[src/rtl/spi_master_arb_pkg.sv]
// spi_pkg: shared widths, rw encodings and FSM states for spi_master_arb
package spi_pkg;
  localparam int ADDR_W = 11;
  localparam int DATA_W = 8;
  localparam int FRAME_W = 20;
  localparam logic RW_WRITE = 1'b1;
  localparam logic RW_READ = 1'b0;
  typedef enum logic [2:0] {ST_IDLE, ST_SETUP, ST_SHIFT, ST_HOLD, ST_GAP} spi_mst_state_t;
endpackage

[src/rtl/spi_req_arbiter.sv]
// spi_req_arbiter: one-hot grant picker; round-robin under SPI_ARB_RR_EN, else lowest index wins
module spi_req_arbiter #(
  parameter int NUM_REQ = 2
) (
  input  logic               clk,
  input  logic               reset,
  input  logic [NUM_REQ-1:0] req,
  input  logic               en,
  output logic [NUM_REQ-1:0] gnt
);
`ifdef SPI_ARB_RR_EN
  logic [NUM_REQ-1:0] last, upper, pick;
  assign upper = req & ~((last << 1) - NUM_REQ'(1));
  assign pick = |upper ? upper & (~upper + NUM_REQ'(1)) : req & (~req + NUM_REQ'(1));
  // one-hot record of the last winner; the search resumes just above it and wraps to 0
  always_ff @(posedge clk or negedge reset)
    if (!reset) last <= NUM_REQ'(1) << (NUM_REQ - 1);
    else if (en && |req) last <= pick;
`else
  logic [NUM_REQ-1:0] pick;
  logic unused_clk_rst;
  assign unused_clk_rst = clk ^ reset;
  assign pick = req & (~req + NUM_REQ'(1));
`endif
  assign gnt = en ? pick : '0;
endmodule

[src/rtl/spi_master_arb.sv]
// spi_master_arb: arbitrated SPI master sending {rw, addr, data} frames; define SPI_ARB_RR_EN for round-robin
module spi_master_arb
  import spi_pkg::*;
#(
  parameter int NUM_REQ = 2,
  parameter int CLK_DIV = 2
) (
  input  logic                      clk,
  input  logic                      reset,
  input  logic [NUM_REQ-1:0]        req,
  input  logic [NUM_REQ-1:0]        req_rw,
  input  logic [NUM_REQ*ADDR_W-1:0] req_addr,
  input  logic [NUM_REQ*DATA_W-1:0] req_wdata,
  output logic [NUM_REQ-1:0]        gnt,
  output logic                      busy,
  output logic                      done,
  output logic [2:0]                done_id,
  output logic [DATA_W-1:0]         rdata,
  output logic                      CS,
  output logic                      SCLK,
  output logic                      SDI,
  input  logic                      SDO
);
  localparam int CW = $clog2(2 * CLK_DIV + 1);
  if (CLK_DIV < 1) begin : g_bad_div
    $error("CLK_DIV must be at least 1");
  end
  if (NUM_REQ < 2 || NUM_REQ > 8) begin : g_bad_req
    $error("NUM_REQ must be in 2..8");
  end
  spi_mst_state_t state, state_n;
  logic [CW-1:0] cnt;
  logic [4:0] bitc;
  logic [FRAME_W-1:0] sh, pick_frame;
  logic [DATA_W-1:0] rsh;
  logic sclk, rw_q, tick, arb_en, take, last_bit;
  logic [2:0] id_q, pick_id;
  logic [NUM_REQ-1:0] pick;
  spi_req_arbiter #(.NUM_REQ(NUM_REQ)) u_arb (
    .clk(clk), .reset(reset), .req(req), .en(arb_en), .gnt(pick)
  );
  assign SCLK = sclk;
  assign SDI = sh[FRAME_W-1];
  // phase timer end, arbitration window (idle or last gap cycle) and the winner's frame
  always_comb begin
    tick = cnt == CW'(state == ST_GAP ? 2 * CLK_DIV - 1 : CLK_DIV - 1);
    arb_en = state == ST_IDLE || (state == ST_GAP && tick);
    take = |pick;
    last_bit = bitc == 5'(FRAME_W - 1);
    pick_id = '0;
    pick_frame = '0;
    for (int i = 0; i < NUM_REQ; i++)
      if (pick[i]) begin
        pick_id = 3'(i);
        pick_frame = {req_rw[i], req_addr[ADDR_W*i +: ADDR_W],
                      req_rw[i] == RW_WRITE ? req_wdata[DATA_W*i +: DATA_W] : DATA_W'(0)};
      end
  end
  // next state and bus-level outputs; the gap chains straight into a new grant when one is pending
  always_comb begin
    state_n = state;
    CS = state == ST_IDLE || state == ST_GAP;
    busy = state != ST_IDLE;
    case (state)
      ST_IDLE:  state_n = take ? ST_SETUP : ST_IDLE;
      ST_SETUP: state_n = tick ? ST_SHIFT : ST_SETUP;
      ST_SHIFT: state_n = tick && sclk && last_bit ? ST_HOLD : ST_SHIFT;
      ST_HOLD:  state_n = tick ? ST_GAP : ST_HOLD;
      ST_GAP:   state_n = tick ? (take ? ST_SETUP : ST_IDLE) : ST_GAP;
      default:  state_n = ST_IDLE;
    endcase
  end
  // state register
  always_ff @(posedge clk or negedge reset)
    if (!reset) state <= ST_IDLE;
    else state <= state_n;
  // divider, bit counter, frame/read shift registers and handshake pulses
  always_ff @(posedge clk or negedge reset) begin
    if (!reset) begin
      cnt <= '0;
      bitc <= '0;
      sh <= '0;
      rsh <= '0;
      sclk <= 1'b1;
      rw_q <= 1'b0;
      id_q <= '0;
      gnt <= '0;
      done <= 1'b0;
      done_id <= '0;
      rdata <= '0;
    end else begin
      cnt <= (state == ST_IDLE || tick) ? '0 : cnt + CW'(1);
      gnt <= pick;
      done <= state == ST_HOLD && tick;
      if (take) begin
        sh <= pick_frame;
        rw_q <= pick_frame[FRAME_W-1];
        id_q <= pick_id;
        bitc <= '0;
      end
      if (state == ST_SETUP && tick) sclk <= 1'b0;
      if (state == ST_SHIFT && tick) begin
        if (!sclk) begin
          sclk <= 1'b1;
          rsh <= {rsh[DATA_W-2:0], SDO};
        end else if (!last_bit) begin
          sclk <= 1'b0;
          bitc <= bitc + 5'd1;
          sh <= sh << 1;
        end
      end
      if (state == ST_HOLD && tick) begin
        done_id <= id_q;
        if (rw_q == RW_READ) rdata <= rsh;
      end
    end
  end
endmodule

[config.mk]
export PLATFORM = ihp-sg13g2
export DESIGN_NAME = spi_master_arb
export DESIGN_NICKNAME = d
export VERILOG_FILES = /design/src/rtl/spi_master_arb_pkg.sv /design/src/rtl/spi_req_arbiter.sv /design/src/rtl/spi_master_arb.sv
export SDC_FILE = /design/constraint.sdc
export NUM_CORES = 1
export LEC_CHECK = 0
export BUFFER_PORTS_ARGS = -buffer_cell sg13g2_buf_1
export CAP_MARGIN = 0
export CORE_MARGIN = 30
export CORE_UTILIZATION = 40
export DETAILED_ROUTE_END_ITERATION = 8
export GPL_TIMING_DRIVEN = 0
export PLACE_DENSITY = 0.72
export RECOVER_POWER = 25
export SLEW_MARGIN = 10
export SYNTH_ARGS = -nofsm -noshare
export SYNTH_HDL_FRONTEND = slang
export SYNTH_SLANG_ARGS = --single-unit
[constraint.sdc]
create_clock -name clk -period 1.6 [get_ports clk]
set_clock_uncertainty 0.2 [all_clocks]
set_input_delay 0.48 -clock clk [delete_from_list [all_inputs] [get_ports clk]]
set_output_delay 0.48 -clock clk [all_outputs]
set_load 0.03 [all_outputs]
* Word-level counts from Yosys, hierarchy flattened *
Index checks and enable logic that the tools add are counted.

word-level totals
  input port bits = 45
  output and inout port bits = 18
  word-level logic and storage cells = 65
  bits in registers = 58

operators by class
  equal/unequal tests = 6
  add/sub/neg operators = 3
  reductions and logical operators = 14
  bitwise gates (word level) = 4
  multiplexer cells = 26

operators by type and width
  operator                                                         count
  20-bit two-way mux                                               6
  5-bit two-way mux                                                4
  8-bit two-way mux                                                2
  3-bit case mux with 5 select lines                               1
  3-bit two-way mux                                                3
  1-bit two-way mux                                                7
  3-bit by 2-bit == test with 1-bit output, second input constant  2
  1-bit logical AND                                                6
  2-bit two-way mux                                                3
  5-bit by 1-bit adder with 5-bit output, second input constant    1
  5-bit == test, second input constant                             1
  2-bit AND reduction                                              2
  3-bit by 1-bit adder with 3-bit output, second input constant    1
  3-bit by 1-bit == test with 1-bit output, second input constant  1
  3-bit by 2-bit == test with 1-bit output                         1
  3-bit == test, second input constant                             1
  3-bit logical NOT                                                1
  1-bit logical OR                                                 3
  3-bit nonzero test                                               1
  2-bit by 1-bit adder with 2-bit output, second input constant    1
  2-bit bitwise AND                                                1
  1-bit NOT                                                        2
  2-bit NOT                                                        1
  2-bit OR reduction                                               1

* Longest topological paths before layout *
Gate-level depths: netlist of the first run.

  depth after elaboration = 12
  gate-level depth with buffers = 7
  mapped depth without buffers = 5

* Hierarchy *
From an unflattened synthesis of the first run, not the netlist that was laid out.

second synthesis, totals
  cell total of the unflattened synthesis = 258
  area, all modules = 4920.3 µm²

by module, submodules not included
  module           area each (µm²)  cells an instance  seq. area each (µm²)  instances
  spi_master_arb   4889.4           255                2645.4                1
  spi_req_arbiter  30.8             3                  0.0                   1

* Worst setup path before layout of the first run *
OpenSTA, ideal clock, no wires.

  kind = input-to-reg
  from = in req[1]
  to = reg sh[10]
  library setup time = 0.117 ns
  required time = 1.283 ns
  path buffers = 2
  path slack = 0.108 ns
  arrival time = 1.175 ns
  stages = 6
  path through = buf_4 inv_8 a221oi_1 buf_2 or2_1 a21o_1

on the way
  longest elaborated chain between the ends = 9
  elaborated cells between the ends (all ways) = 10
  those cells by class = add/sub (1); mux (6); bitwise (2); reduce/logical (1)

RTL lines
  what                                                             line                                        source
  start, declared                                                  spi_master_arb.sv:10                        input logic [NUM_REQ-1:0] req,
  2-bit NOT                                                        spi_req_arbiter.sv:23                       assign pick = req & (~req + NUM_REQ'(1));
  2-bit by 1-bit adder with 2-bit output                           spi_req_arbiter.sv:23
  2-bit bitwise AND *                                              spi_req_arbiter.sv:23
  2-bit two-way mux *                                              spi_req_arbiter.sv:25                       assign gnt = en ? pick : '0;
  20-bit two-way mux / 2-bit OR reduction (equally long branches)  spi_master_arb.sv:53, spi_master_arb.sv:48
  20-bit two-way mux *                                             spi_master_arb.sv:95                        if (take) begin
  20-bit two-way mux                                               spi_master_arb.sv:106                       end else if (!last_bit) begin
  20-bit two-way mux                                               spi_master_arb.sv:103                       if (!sclk) begin
  20-bit two-way mux *                                             spi_master_arb.sv:102                       if (state == ST_SHIFT && tick) begin
  end signal, assigned                                             spi_master_arb.sv:96                        sh <= pick_frame;
  end signal, assigned                                             spi_master_arb.sv:109                       sh <= sh << 1;
  end, declared                                                    spi_master_arb.sv:34                        logic [FRAME_W-1:0] sh, pick_frame;

Mark *: on every way between the ends. The rest lies on a longest branch, timed or not.
A chain may end at the register's enable or synchronous reset.

* Worst setup path in the final report of the first run *
  from = reg state[2]
  to = reg sh[14]

on the way
  longest elaborated chain between the ends = 12
  elaborated cells between the ends (all ways) = 16
  those cells by class = eq/ne (3); mux (8); reduce/logical (5)

RTL lines
  what                                      line                                        source
  start, declared                           spi_master_arb.sv:31                        spi_mst_state_t state, state_n;
  start signal, assigned                    spi_master_arb.sv:76                        else state <= state_n;
  3-bit == test                             spi_master_arb.sv:46, spi_master_arb.sv:47
  2-bit two-way mux                         spi_master_arb.sv:46                        tick = cnt == CW'(state == ST_GAP ? 2 * CLK_DIV - 1 : CLK_DIV - 1);
  3-bit by 2-bit == test with 1-bit output  spi_master_arb.sv:46
  1-bit logical AND                         spi_master_arb.sv:47                        arb_en = state == ST_IDLE || (state == ST_GAP && tick);
  1-bit logical OR                          spi_master_arb.sv:47
  2-bit two-way mux                         spi_req_arbiter.sv:25
  20-bit two-way mux (2 in series)          spi_master_arb.sv:53                        if (pick[i]) begin
  20-bit two-way mux                        spi_master_arb.sv:95
  20-bit two-way mux                        spi_master_arb.sv:106
  20-bit two-way mux                        spi_master_arb.sv:103
  20-bit two-way mux *                      spi_master_arb.sv:102

Marked as above.

==> results.py, run 1 <==
metrics = {
    "pwr": {
        "leakagePower_nw": 457,
        "p_per_area_nw_per_um2": 390,
        "ir_worst_vdd_uv": 4310,
    },
    "setup_path": {
        "critical_path_class": "reg2reg",
        "critical_path.max_fanout": 8,
        "cp.arrival_ns": 1.46,
        "crit_buf_inv": 4,
        "start_kind": "flip-flop",
        "crit_family": "buffers and inverters",
        "worst_path_largest_cell_delay_ns": 0.19,
        "crit_chain": "buf_8 -> nor2_2 -> and4_1 -> buf_1 -> buf_4 -> buf_1 -> and3_1 -> a21o_1",
        "slowest_stage": "dfrbpq_1",
        "worst_setup_path_end_kind": "flip-flop",
        "required_ns": 1.53,
        "cpMostUsedCell": "buf_1",
    },
    "clocking": {
        "htreeDepth": 3,
        "clk_pin_slew_ns": 0.05,
        "worstSkewPairLatency_ns": 0.24,
        "cts_buffers": 9,
        "cts_sinks": 54,
        "clock_path_buffers": 2,
        "root_buffer": "buf_4",
        "cts_tree": "built",
    },
    "die": {
        "fp.coreArea_um2": 13100,
        "die_h_um": 176,
        "taps": 0,
        "start_util": 0.411,
        "row_count": 30,
        "ios": 63,
        "dieArea_um2": 30900,
        "die_w_um": 176,
    },
    "outcome": {
        "status": "completed",
    },
    "global_route": {
        "grt_usage": 0.0521,
        "busiest_layer": "Metal2",
        "grt_use_metal3": 0.0809,
        "metal4_usage": 0,
        "grt_start_max_net_pins": 9,
        "grt_overflow": 0,
        "antenna_found_initial": 0,
        "grt_first_pass_wirelength_um": 18200,
        "grt_pass1_vias": 2664,
        "grtUsagemetal2": 0.134,
    },
    "yosys": {
        "yosysMostFrequentCell": "dfrbpq_1",
        "yosysTopAreaCell": "dfrbpq_1",
        "seq_area_frac_synth": 0.493,
        "synth_top_cell_area_share": 0.493,
        "syn_area_um2": 5370,
        "ys_seq_elements": 54,
        "ys_warn_count": 1,
        "syn_inst": 312,
        "ys_top_cells_by_count": "54 x dfrbpq_1, 34 x nand2b_1, 27 x o21ai_1",
        "synthTopCellsByArea": "dfrbpq_1 49%, mux2_1 6.1%, nand2b_1 5.7%",
        "synth_area_per_cell_um2": 17.2,
        "ys_types": 34,
        "synth_flop_cell": "dfrbpq_1",
    },
    "timing": {
        "finalCriticalPeriod_ns": 1.53,
        "setup_viol": 0,
        "slew_viol_final": 0,
        "hold_ws_ns": 0.110,
        "fin_crit_sh": 0.959,
        "max_clock_freq_ghz": 0.652,
        "drv_fanout": 0,
        "hold_viol": 0,
        "relSlewSlack": 0.902,
        "fin_ws_ns": 0.0657,
        "rsz0062_at_grt": "no",
        "tightestPinTransition_ns": 0.246,
    },
    "finish": {
        "layout-drive-gt1-share": 0.0926,
        "fin_area_um2": 6260,
        "area_growth_pct": 16.7,
        "fin_cells": 421,
        "final_nets": 466,
        "antenna-diode-count": 0,
        "finish.utilization": 0.479,
    },
    "placed_design": {
        "pre_cts_ws_ns": -0.501,
        "io_buffers": 57,
        "place_area_um2": 6010,
        "dpl.hpwl_um": 9450,
        "place_congestion": 0.521,
        "dp.cells": 400,
    },
    "flow_run": {
        "drv_cap": 0,
    },
    "detailed_routing": {
        "drt_iter0_markers": 196,
        "drc": 0,
        "firstDrtPassIters": 4,
        "num_vias": 2538,
        "finalWirelength_um": 11900,
        "via_per_inst": 6.03,
        "postRouteAntennaNets": 0,
        "wl_per_cell_um": 28.2,
    },
    "min_path": {
        "min_path_type": "reg2reg",
    },
}
[metrics by stage]
| stage | TNS (ns) | power, mW |
|---|---|---|
| 5_1_grt | 0 | 2.51 |
| 3_5_place_dp | -11.44 | 1.96 |
| 2_1_floorplan | 0 | 1.90 |
| 4_1_cts | 0 | 2.45 |
| 3_3_place_gp | -35.91 | 1.95 |
| 6_report | 0 | 2.44 |
[placed cells by master, fill, tap and decap left out, types with 2 or more instances in the layout]
cell / count
nand2b_1: 33
buf_4: 13
dfrbpq_1: 52
buf_2: 10
nor2b_1: 2
and2_1: 3
nand3_1: 15
buf_8: 4
nor3_1: 9
inv_1: 14
nand2_1: 6
and3_1: 13
a21o_1: 13
a221oi_1: 2
mux2_1: 18
o21ai_1: 27
a21oi_1: 13
xor2_1: 2
nand4_1: 2
buf_1: 106
tielo: 2
nand3b_1: 4
dfrbpq_2: 2
nor2_1: 2
nor2b_2: 2
or4_1: 2
and4_1: 3
or2_1: 15
a22oi_1: 23
[routing by layer]
metal	wire length, um	vias to the layer above
Metal1	-	1358
Metal2	6450	1143
Metal3	5160	37
Metal4	254	0
Metal5	0	-
[flip-flops by register name, summed over array words and instances, names as in the netlist]
| register | count |
|---|---|
| done | 1 |
| cnt | 3 |
| state | 3 |
| SCLK | 1 |
| id_q | 1 |
| rsh | 8 |
| done_id | 1 |
| rw_q | 1 |
| gnt | 2 |
| bitc | 5 |
| rdata | 8 |
| sh | 20 |
[final timing paths]
check	startpoint	endpoint	slack, ns	cells past startpoint
worst max-delay path	state[2]	sh[14]	0.07	8
worst min register to register	sh[5]	sh[5]	0.11	2
min in group asynchronous	reset	SCLK	0.50	3
worst max register to register	state[2]	sh[14]	0.07	8
max in group asynchronous	reset	sh[7]	0.15	5
worst min-delay path	sh[5]	sh[5]	0.11	2
[timing repair]
action / 4_1_cts / 5_1_grt
pin swaps: 2 / 0
resized for setup: 4 / 7
hold buffers: 0 / 0
cloned: 0 / 0
endpoints found under the setup margin: 22 / 21
setup buffers: 6 / 4
[where the power goes]
group,internal (mW),switching (mW),total (mW)
sequential,1.81,0.00535,1.81
combinational,0.0518,0.0690,0.121
clock,0.211,0.293,0.505
total,2.07,0.368,2.44
[kinds of logic after synthesis]
kind of cell | count (synthesis) | share of synthesized area
flops | 54 | 0.493
xor+xnor | 3 | 0.00811
mux | 18 | 0.0609
buf+inv | 42 | 0.0717
simple gates | 115 | 0.212
compound gates | 79 | 0.153
other cells | 1 | 0.00135
[layout make-up]
| cell class | count | area, um2 |
|---|---|---|
| tie | 2 | 14.5 |
| multi-input combinational | 215 | 2340 |
| clock buffer | 9 | 131 |
| inverter | 15 | 102 |
| buffer | 27 | 285 |
| clock inverter | 2 | 10.9 |
| sequential | 54 | 2650 |
| timing repair buffer | 97 | 728 |
| fill | 772 | 6800 |
[worst reg2reg max path, delay by kind of cell, from the launching register on]
family	cells	stage delay [ns]
buf+inv	4	0.52
flops	1	0.19
simple gates	3	0.45
compound gates	1	0.07
Power figures use the tool's default switching activity.
==> run 2: changes to the inputs <==
--- a/config.mk
+++ b/config.mk
@@ -8,10 +8,10 @@
 export BUFFER_PORTS_ARGS = -buffer_cell sg13g2_buf_1
 export CAP_MARGIN = 0
 export CORE_MARGIN = 30
-export CORE_UTILIZATION = 40
+export CORE_UTILIZATION = 56
 export DETAILED_ROUTE_END_ITERATION = 8
 export GPL_TIMING_DRIVEN = 0
-export PLACE_DENSITY = 0.72
+export PLACE_DENSITY = 0.93
 export RECOVER_POWER = 25
 export SLEW_MARGIN = 10
 export SYNTH_ARGS = -nofsm -noshare
==> run 2 against run 1 <==
  * Total power down 0.58%
  * Critical endpoint is now rdata[4]
  * Maximum frequency shrank 0.53%
  * Sequential power hardly changed
  * Critical path type unchanged
==> results.py, run 2 (synthesis results as in run 1) <==
metrics = {
    "finish": {
        "fillCellCount": 440,
        "layout_common_cells": "98 x buf_1, 52 x dfrbpq_1, 34 x nand2b_1",
        "layout-drive-gt1-share": 0.103,
        "mostFrequentLayoutCell": "buf_1",
        "finish.utilization": 0.678,
        "area_growth_pct": 16.3,
        "top_register": "sh",
        "fin_cells": 418,
        "largest_register_ffs": 20,
        "reg_top3": "sh x20, rdata x8, rsh x8",
        "final_nets": 463,
        "antenna-diode-count": 0,
    },
    "detailed_routing": {
        "wl_metal3_um": 5220,
        "finalWirelength_um": 12200,
        "drt_iter0_markers": 204,
        "metal4_length_um": 550,
        "wl_per_cell_um": 29.1,
        "drc": 0,
        "postRouteAntennaNets": 0,
        "via_per_inst": 6.38,
        "firstDrtPassIters": 4,
        "wl_metal2_um": 6380,
        "num_vias": 2666,
    },
    "timing": {
        "setup_tns_ns": 0,
        "slew_viol_final": 0,
        "relSlewSlack": 0.906,
        "max_clock_freq_ghz": 0.648,
        "finalCriticalPeriod_ns": 1.54,
        "drv_fanout": 0,
        "setup_viol": 0,
        "tightestPinTransition_ns": 0.236,
        "fin_crit_sh": 0.964,
        "hold_viol": 0,
        "fin_ws_ns": 0.0575,
    },
    "flow_run": {
        "drv_cap": 0,
    },
    "setup_path": {
        "required_ns": 1.52,
        "worst_setup_path_end_kind": "flip-flop",
        "critical_path.max_fanout": 8,
        "crit_buf_inv": 2,
        "worst_path_largest_cell_delay_ns": 0.24,
        "cp.arrival_ns": 1.46,
        "start_kind": "flip-flop",
        "slowest_stage": "dfrbpq_1",
        "critical_path_class": "reg2reg",
        "cpMostUsedCell": "buf_2",
        "crit_chain": "nor2b_2 -> buf_2 -> and4_1 -> nor2b_1 -> buf_2 -> mux2_1",
        "crit_family": "simple AND/OR/NAND/NOR gates",
    },
    "placed_design": {
        "place_congestion": 0.549,
        "dpl.hpwl_um": 9620,
        "io_buffers": 57,
        "dp.cells": 400,
        "pre_cts_ws_ns": -0.424,
    },
    "clocking": {
        "clk_pin_slew_ns": 0.05,
        "cts_sinks": 54,
        "cts_tree": "built",
        "clock_path_buffers": 2,
        "worstSkewPairLatency_ns": 0.23,
        "htreeDepth": 3,
        "cts_buffers": 9,
        "root_buffer": "buf_4",
        "hold_buffers": 0,
    },
    "pwr": {
        "p_int_mw": 2.07,
        "pwr-share-clk": 0.201,
        "power_switching_mw": 0.353,
        "leakagePower_nw": 224,
        "p_per_area_nw_per_um2": 389,
        "total_power_mw": 2.43,
        "pwr-share-seq": 0.749,
        "ir_worst_vdd_uv": 3370,
        "switching_share": 0.145,
        "p_comb_frac": 0.051,
    },
    "global_route": {
        "grt_first_pass_wirelength_um": 18000,
        "grt_start_max_net_pins": 9,
        "grt_usage": 0.0656,
        "grt_overflow": 0,
        "antenna_found_initial": 0,
        "grt_pass1_vias": 2686,
    },
    "die": {
        "fp.coreArea_um2": 9210,
        "row_count": 25,
        "dieArea_um2": 24900,
        "die_w_um": 158,
        "taps": 0,
        "die_h_um": 158,
        "start_util": 0.583,
        "ios": 63,
    },
    "outcome": {
        "status": "completed",
    },
    "min_path": {
        "min_path_type": "reg2reg",
    },
}
## run 2: layer usage
layer / global-route usage / share of wire
Metal5: 0 / 0.0024
Metal2: 0.168 / 0.52
Metal3: 0.102 / 0.43
Metal4: 0 / 0.045
## run 2: worst register-to-register path, delay by kind of cell, from the launching register on
family | cells | stage delay [ns]
buffers and inverters | 2 | 0.30
AND/OR/NAND/NOR | 3 | 0.50
multiplexers | 1 | 0.19
flip-flops | 1 | 0.24
## run 2: stage by stage
stage | hold slack, ns | instance area (um2)
finish | 0.111 | 6240
global route | 0.128 | 6240
CTS | 0.107 | 6190
detailed placement | 0.0937 | 6010
global placement | 0.0810 | 5790
floorplan | 0.0617 | 5370
## run 2: power groups by stage
stage / logic, mW / clock network, mW / registers (mW)
6_report: 0.123 / 0.487 / 1.82
5_1_grt: 0.134 / 0.537 / 1.81
4_1_cts: 0.121 / 0.497 / 1.82
3_5_place_dp: 0.120 / 0 / 1.84
3_3_place_gp: 0.106 / 0 / 1.84
2_1_floorplan: 0.0558 / 0 / 1.84
## run 2: layout make-up
class,instances,area [um2],area share
Buffer,27,285,0.0457
Clock buffer,9,131,0.0209
Clock inverter,2,10.9,0.00174
Inverter,15,102,0.0163
Multi-Input combinational cell,215,2340,0.375
Sequential cell,54,2650,0.425
Tie cell,2,14.5,0.00233
Timing Repair Buffer,94,711,0.114
## run 2: path summary, 6_finish.rpt
path / cells after the start / slack, ns / from / to
worst max-delay path: 6 / 0.06 / cnt[0] / rdata[4]
worst max register to register: 6 / 0.06 / cnt[0] / rdata[4]
worst min register to register: 2 / 0.11 / id_q[0] / id_q[0]
min in group asynchronous: 3 / 0.52 / reset / sh[19]
max in group asynchronous: 5 / 0.14 / reset / rdata[3]
worst min-delay path: 2 / 0.11 / id_q[0] / id_q[0]
## run 2: what timing repair did
action | CTS | global route
cloned | 0 | 0
setup buffers | 5 | 2
endpoints found under the setup margin | 21 | 26
pin swaps | 2 | 1
resized for setup | 3 | 10
==> run 3: changes to the inputs <==
--- a/config.mk
+++ b/config.mk
@@ -5,13 +5,14 @@
 export SDC_FILE = /design/constraint.sdc
 export NUM_CORES = 1
 export LEC_CHECK = 0
+export ABC_AREA = 1
 export BUFFER_PORTS_ARGS = -buffer_cell sg13g2_buf_1
 export CAP_MARGIN = 0
 export CORE_MARGIN = 30
-export CORE_UTILIZATION = 56
+export CORE_UTILIZATION = 59
 export DETAILED_ROUTE_END_ITERATION = 8
 export GPL_TIMING_DRIVEN = 0
-export PLACE_DENSITY = 0.93
+export PLACE_DENSITY = 0.95
 export RECOVER_POWER = 25
 export SLEW_MARGIN = 10
 export SYNTH_ARGS = -nofsm -noshare
==> constraint.sdc (replaced) <==
create_clock -name clk -period 1.9 [get_ports clk]
set_clock_uncertainty 0.2 [all_clocks]
set_input_delay 0.57 -clock clk [delete_from_list [all_inputs] [get_ports clk]]
set_output_delay 0.57 -clock clk [all_outputs]
set_load 0.03 [all_outputs]
==> run 3 against run 2 <==
  * Register-to-register slack gained 0.11 ns
  * Hold slack lost 0.018 ns
  * Die area shrank 7.5%
  * Critical endpoint is now sh[8]
  * Sequential power shrank 18%
  * Wire length shrank 16%
  * Non-clock buffer count shrank 28
  * Synthesized cell count grew 9.0%
  * Critical path type unchanged
  * Global-route usage shrank 0.57 points
  * Area after synthesis shrank 7.3%
  * Total power shrank 19%
  * Core utilization grew 1.2 points
  * Clock-buffer cell count is the same
  * Largest power group unchanged
==> results.py, run 3 <==
metrics = {
    "detailed_routing": {
        "postRouteAntennaNets": 0,
        "drc": 0,
        "firstDrtPassIters": 4,
        "wl_per_cell_um": 23.6,
        "via_per_inst": 5.59,
        "finalWirelength_um": 10200,
        "num_vias": 2414,
        "drt_iter0_markers": 149,
    },
    "finish": {
        "largest_register_ffs": 20,
        "reg_top3": "sh x20, rdata x8, rsh x8",
        "multiInputGateArea_um2": 1950,
        "top_register": "sh",
        "area_growth_pct": 14.6,
        "final_nets": 477,
        "seq_area_um2": 2650,
        "mostFrequentLayoutCell": "nand2_1",
        "layout-drive-gt1-share": 0.0694,
        "fillCellCount": 415,
        "layout_common_cells": "135 x nand2_1, 82 x buf_1, 54 x dfrbpq_1",
        "fin_area_um2": 5700,
        "antenna-diode-count": 0,
    },
    "setup_path": {
        "slowest_stage": "dfrbpq_1",
        "worst_r2r_endpoint": "sh[8]",
        "crit_start": "cnt[0]",
        "worst_path_largest_cell_delay_ns": 0.22,
        "crit_chain": "nand3_1 -> a21oi_2 -> o21ai_1 -> buf_2 -> buf_1 -> buf_4 -> buf_1 -> nand2_1 -> nand3_1 -> nand2_1 -> nand2_1",
        "cp.arrival_ns": 1.64,
        "worst_setup_path_end_kind": "flip-flop",
        "required_ns": 1.82,
        "cpMostUsedCell": "nand2_1",
        "worstReg2RegStart": "cnt[0]",
        "start_kind": "flip-flop",
        "worstRegToRegCells": 11,
        "critical_path_class": "reg2reg",
        "critical_path.max_fanout": 8,
        "r2r_slack_ns": 0.17,
    },
    "die": {
        "start_util": 0.602,
        "ios": 63,
        "die_w_um": 152,
        "die_h_um": 152,
        "taps": 0,
        "fp.coreArea_um2": 8270,
        "dieArea_um2": 23100,
        "row_count": 24,
    },
    "yosys": {
        "synth_compound_area_frac": 0.0642,
        "ys_seq_elements": 54,
        "synthXorXnorAreaFrac": 0,
        "synth_comb_area_leader": "simple AND/OR/NAND/NOR gates",
        "syn_area_um2": 4980,
        "ys_top_cells_by_count": "135 x nand2_1, 54 x dfrbpq_1, 31 x inv_1",
        "yosysTopAreaCell": "dfrbpq_1",
        "synth_flop_cell": "dfrbpq_1",
        "muxShareOfSynthArea": 0.00365,
        "ys_types": 28,
        "seq_area_frac_synth": 0.532,
        "syn_inst": 340,
        "yosysMostFrequentCell": "nand2_1",
        "synth_area_per_cell_um2": 14.6,
        "synth_top_cell_area_share": 0.532,
        "synth-simple-area-share": 0.324,
        "ys_warn_count": 1,
        "synthTopCellsByArea": "dfrbpq_1 53%, nand2_1 20%, o21ai_1 4.2%",
    },
    "clocking": {
        "cts_buffers": 9,
        "clk_pin_slew_ns": 0.05,
        "htreeDepth": 3,
        "cts_resized": 0,
        "clock_path_buffers": 2,
        "postCtsSetupRepairBufs": 0,
        "cts_sinks": 54,
        "root_buffer": "buf_4",
        "hold_buffers": 0,
        "worstSkewPairLatency_ns": 0.23,
        "cts_tree": "built",
    },
    "timing": {
        "rsz0062_at_grt": "no",
        "setup_viol": 0,
        "slew_viol_final": 0,
        "fin_crit_sh": 0.909,
        "hold_viol": 0,
        "max_clock_freq_ghz": 0.579,
        "tightestPinTransition_ns": 0.246,
        "finalCriticalPeriod_ns": 1.73,
        "drv_fanout": 0,
        "relSlewSlack": 0.902,
    },
    "global_route": {
        "grt_usage": 0.0600,
        "antenna_found_initial": 0,
        "grt_overflow": 0,
        "grt_start_max_net_pins": 9,
        "grt_first_pass_wirelength_um": 15800,
        "grt_pass1_vias": 2414,
    },
    "pwr": {
        "ir_worst_vdd_uv": 4990,
        "total_power_mw": 1.96,
        "leakagePower_nw": 188,
        "p_per_area_nw_per_um2": 344,
    },
    "min_path": {
        "hold_start": "rdata[7]",
        "min_path_type": "reg2reg",
        "worstHoldEndpoint": "rdata[7]",
        "min_path_cells": 2,
    },
    "outcome": {
        "status": "completed",
    },
    "flow_run": {
        "drv_cap": 0,
    },
    "placed_design": {
        "dpl.hpwl_um": 8490,
        "place_congestion": 0.562,
        "io_buffers": 60,
        "place_area_um2": 5560,
    },
}
## run 3: area by class of cell
type	instances	share of cell area
Tie cell	2	0.00255
Buffer	13	0.0318
Clock inverter	2	0.00191
Sequential cell	54	0.464
Inverter	33	0.0340
Multi-Input combinational cell	239	0.341
Clock buffer	9	0.0229
Timing Repair Buffer	80	0.102
## run 3: worst max-delay path: cells and delay by family, from the launching register on
kind	cells	cell delay, ns
flip-flops	1	0.22
AND/OR/NAND/NOR	5	0.42
AO/OA/AOI/OAI	2	0.25
buffers and inverters	4	0.51
## run 3: worst max-delay path by stage
| stage | to | slack (ns) | depth (start not counted) |
|---|---|---|---|
| 5_1_grt | sh[8] | 0.04 | 11 |
| 4_1_cts | sh[8] | 0.17 | 11 |
| 3_3_place_gp | cnt[0] | -0.36 | 1 |
| 2_1_floorplan | sh[19] | 0.49 | 6 |
| 3_5_place_dp | sh[6] | -0.07 | 10 |
| 6_report | sh[8] | 0.17 | 11 |
## run 3: through the flow
stage / worst slack, ns / setup TNS, ns / hold slack, ns / utilization / cells
2_1_floorplan: 0.487 / 0 / 0.0675 / - / 341
3_3_place_gp: -0.357 / -18.65 / 0.0765 / 0.655 / 401
3_5_place_dp: -0.0733 / -0.393 / 0.0798 / 0.673 / 421
4_1_cts: 0.167 / 0 / 0.0937 / 0.690 / 432
5_1_grt: 0.0408 / 0 / 0.116 / 0.689 / 432
6_report: 0.172 / 0 / 0.0925 / 0.689 / 432
## run 3: layer usage
metal / part of all wire / GRT usage / routed length [um] / vias up
Metal4: 0.049 / 0.00135 / 504 / 0
Metal1: - / - / - / 1288
Metal3: 0.46 / 0.0974 / 4660 / 67
Metal2: 0.49 / 0.147 / 5040 / 1059
Metal5: 0 / 0 / 0 / -
## run 3: cell families after synthesis
| logic type | Yosys count |
|---|---|
| buffers and inverters | 46 |
| AOI/OAI and AO/OA | 33 |
| and+or+nand+nor | 205 |
| DFF | 54 |
| other | 1 |
| muxes | 1 |
## run 3: power breakdown
part	internal [mW]	switching (mW)	total, mW
Clock	0.178	0.230	0.408
Combinational	0.0212	0.0336	0.0548
Sequential	1.50	0.00236	1.50
Total	1.69	0.266	1.96
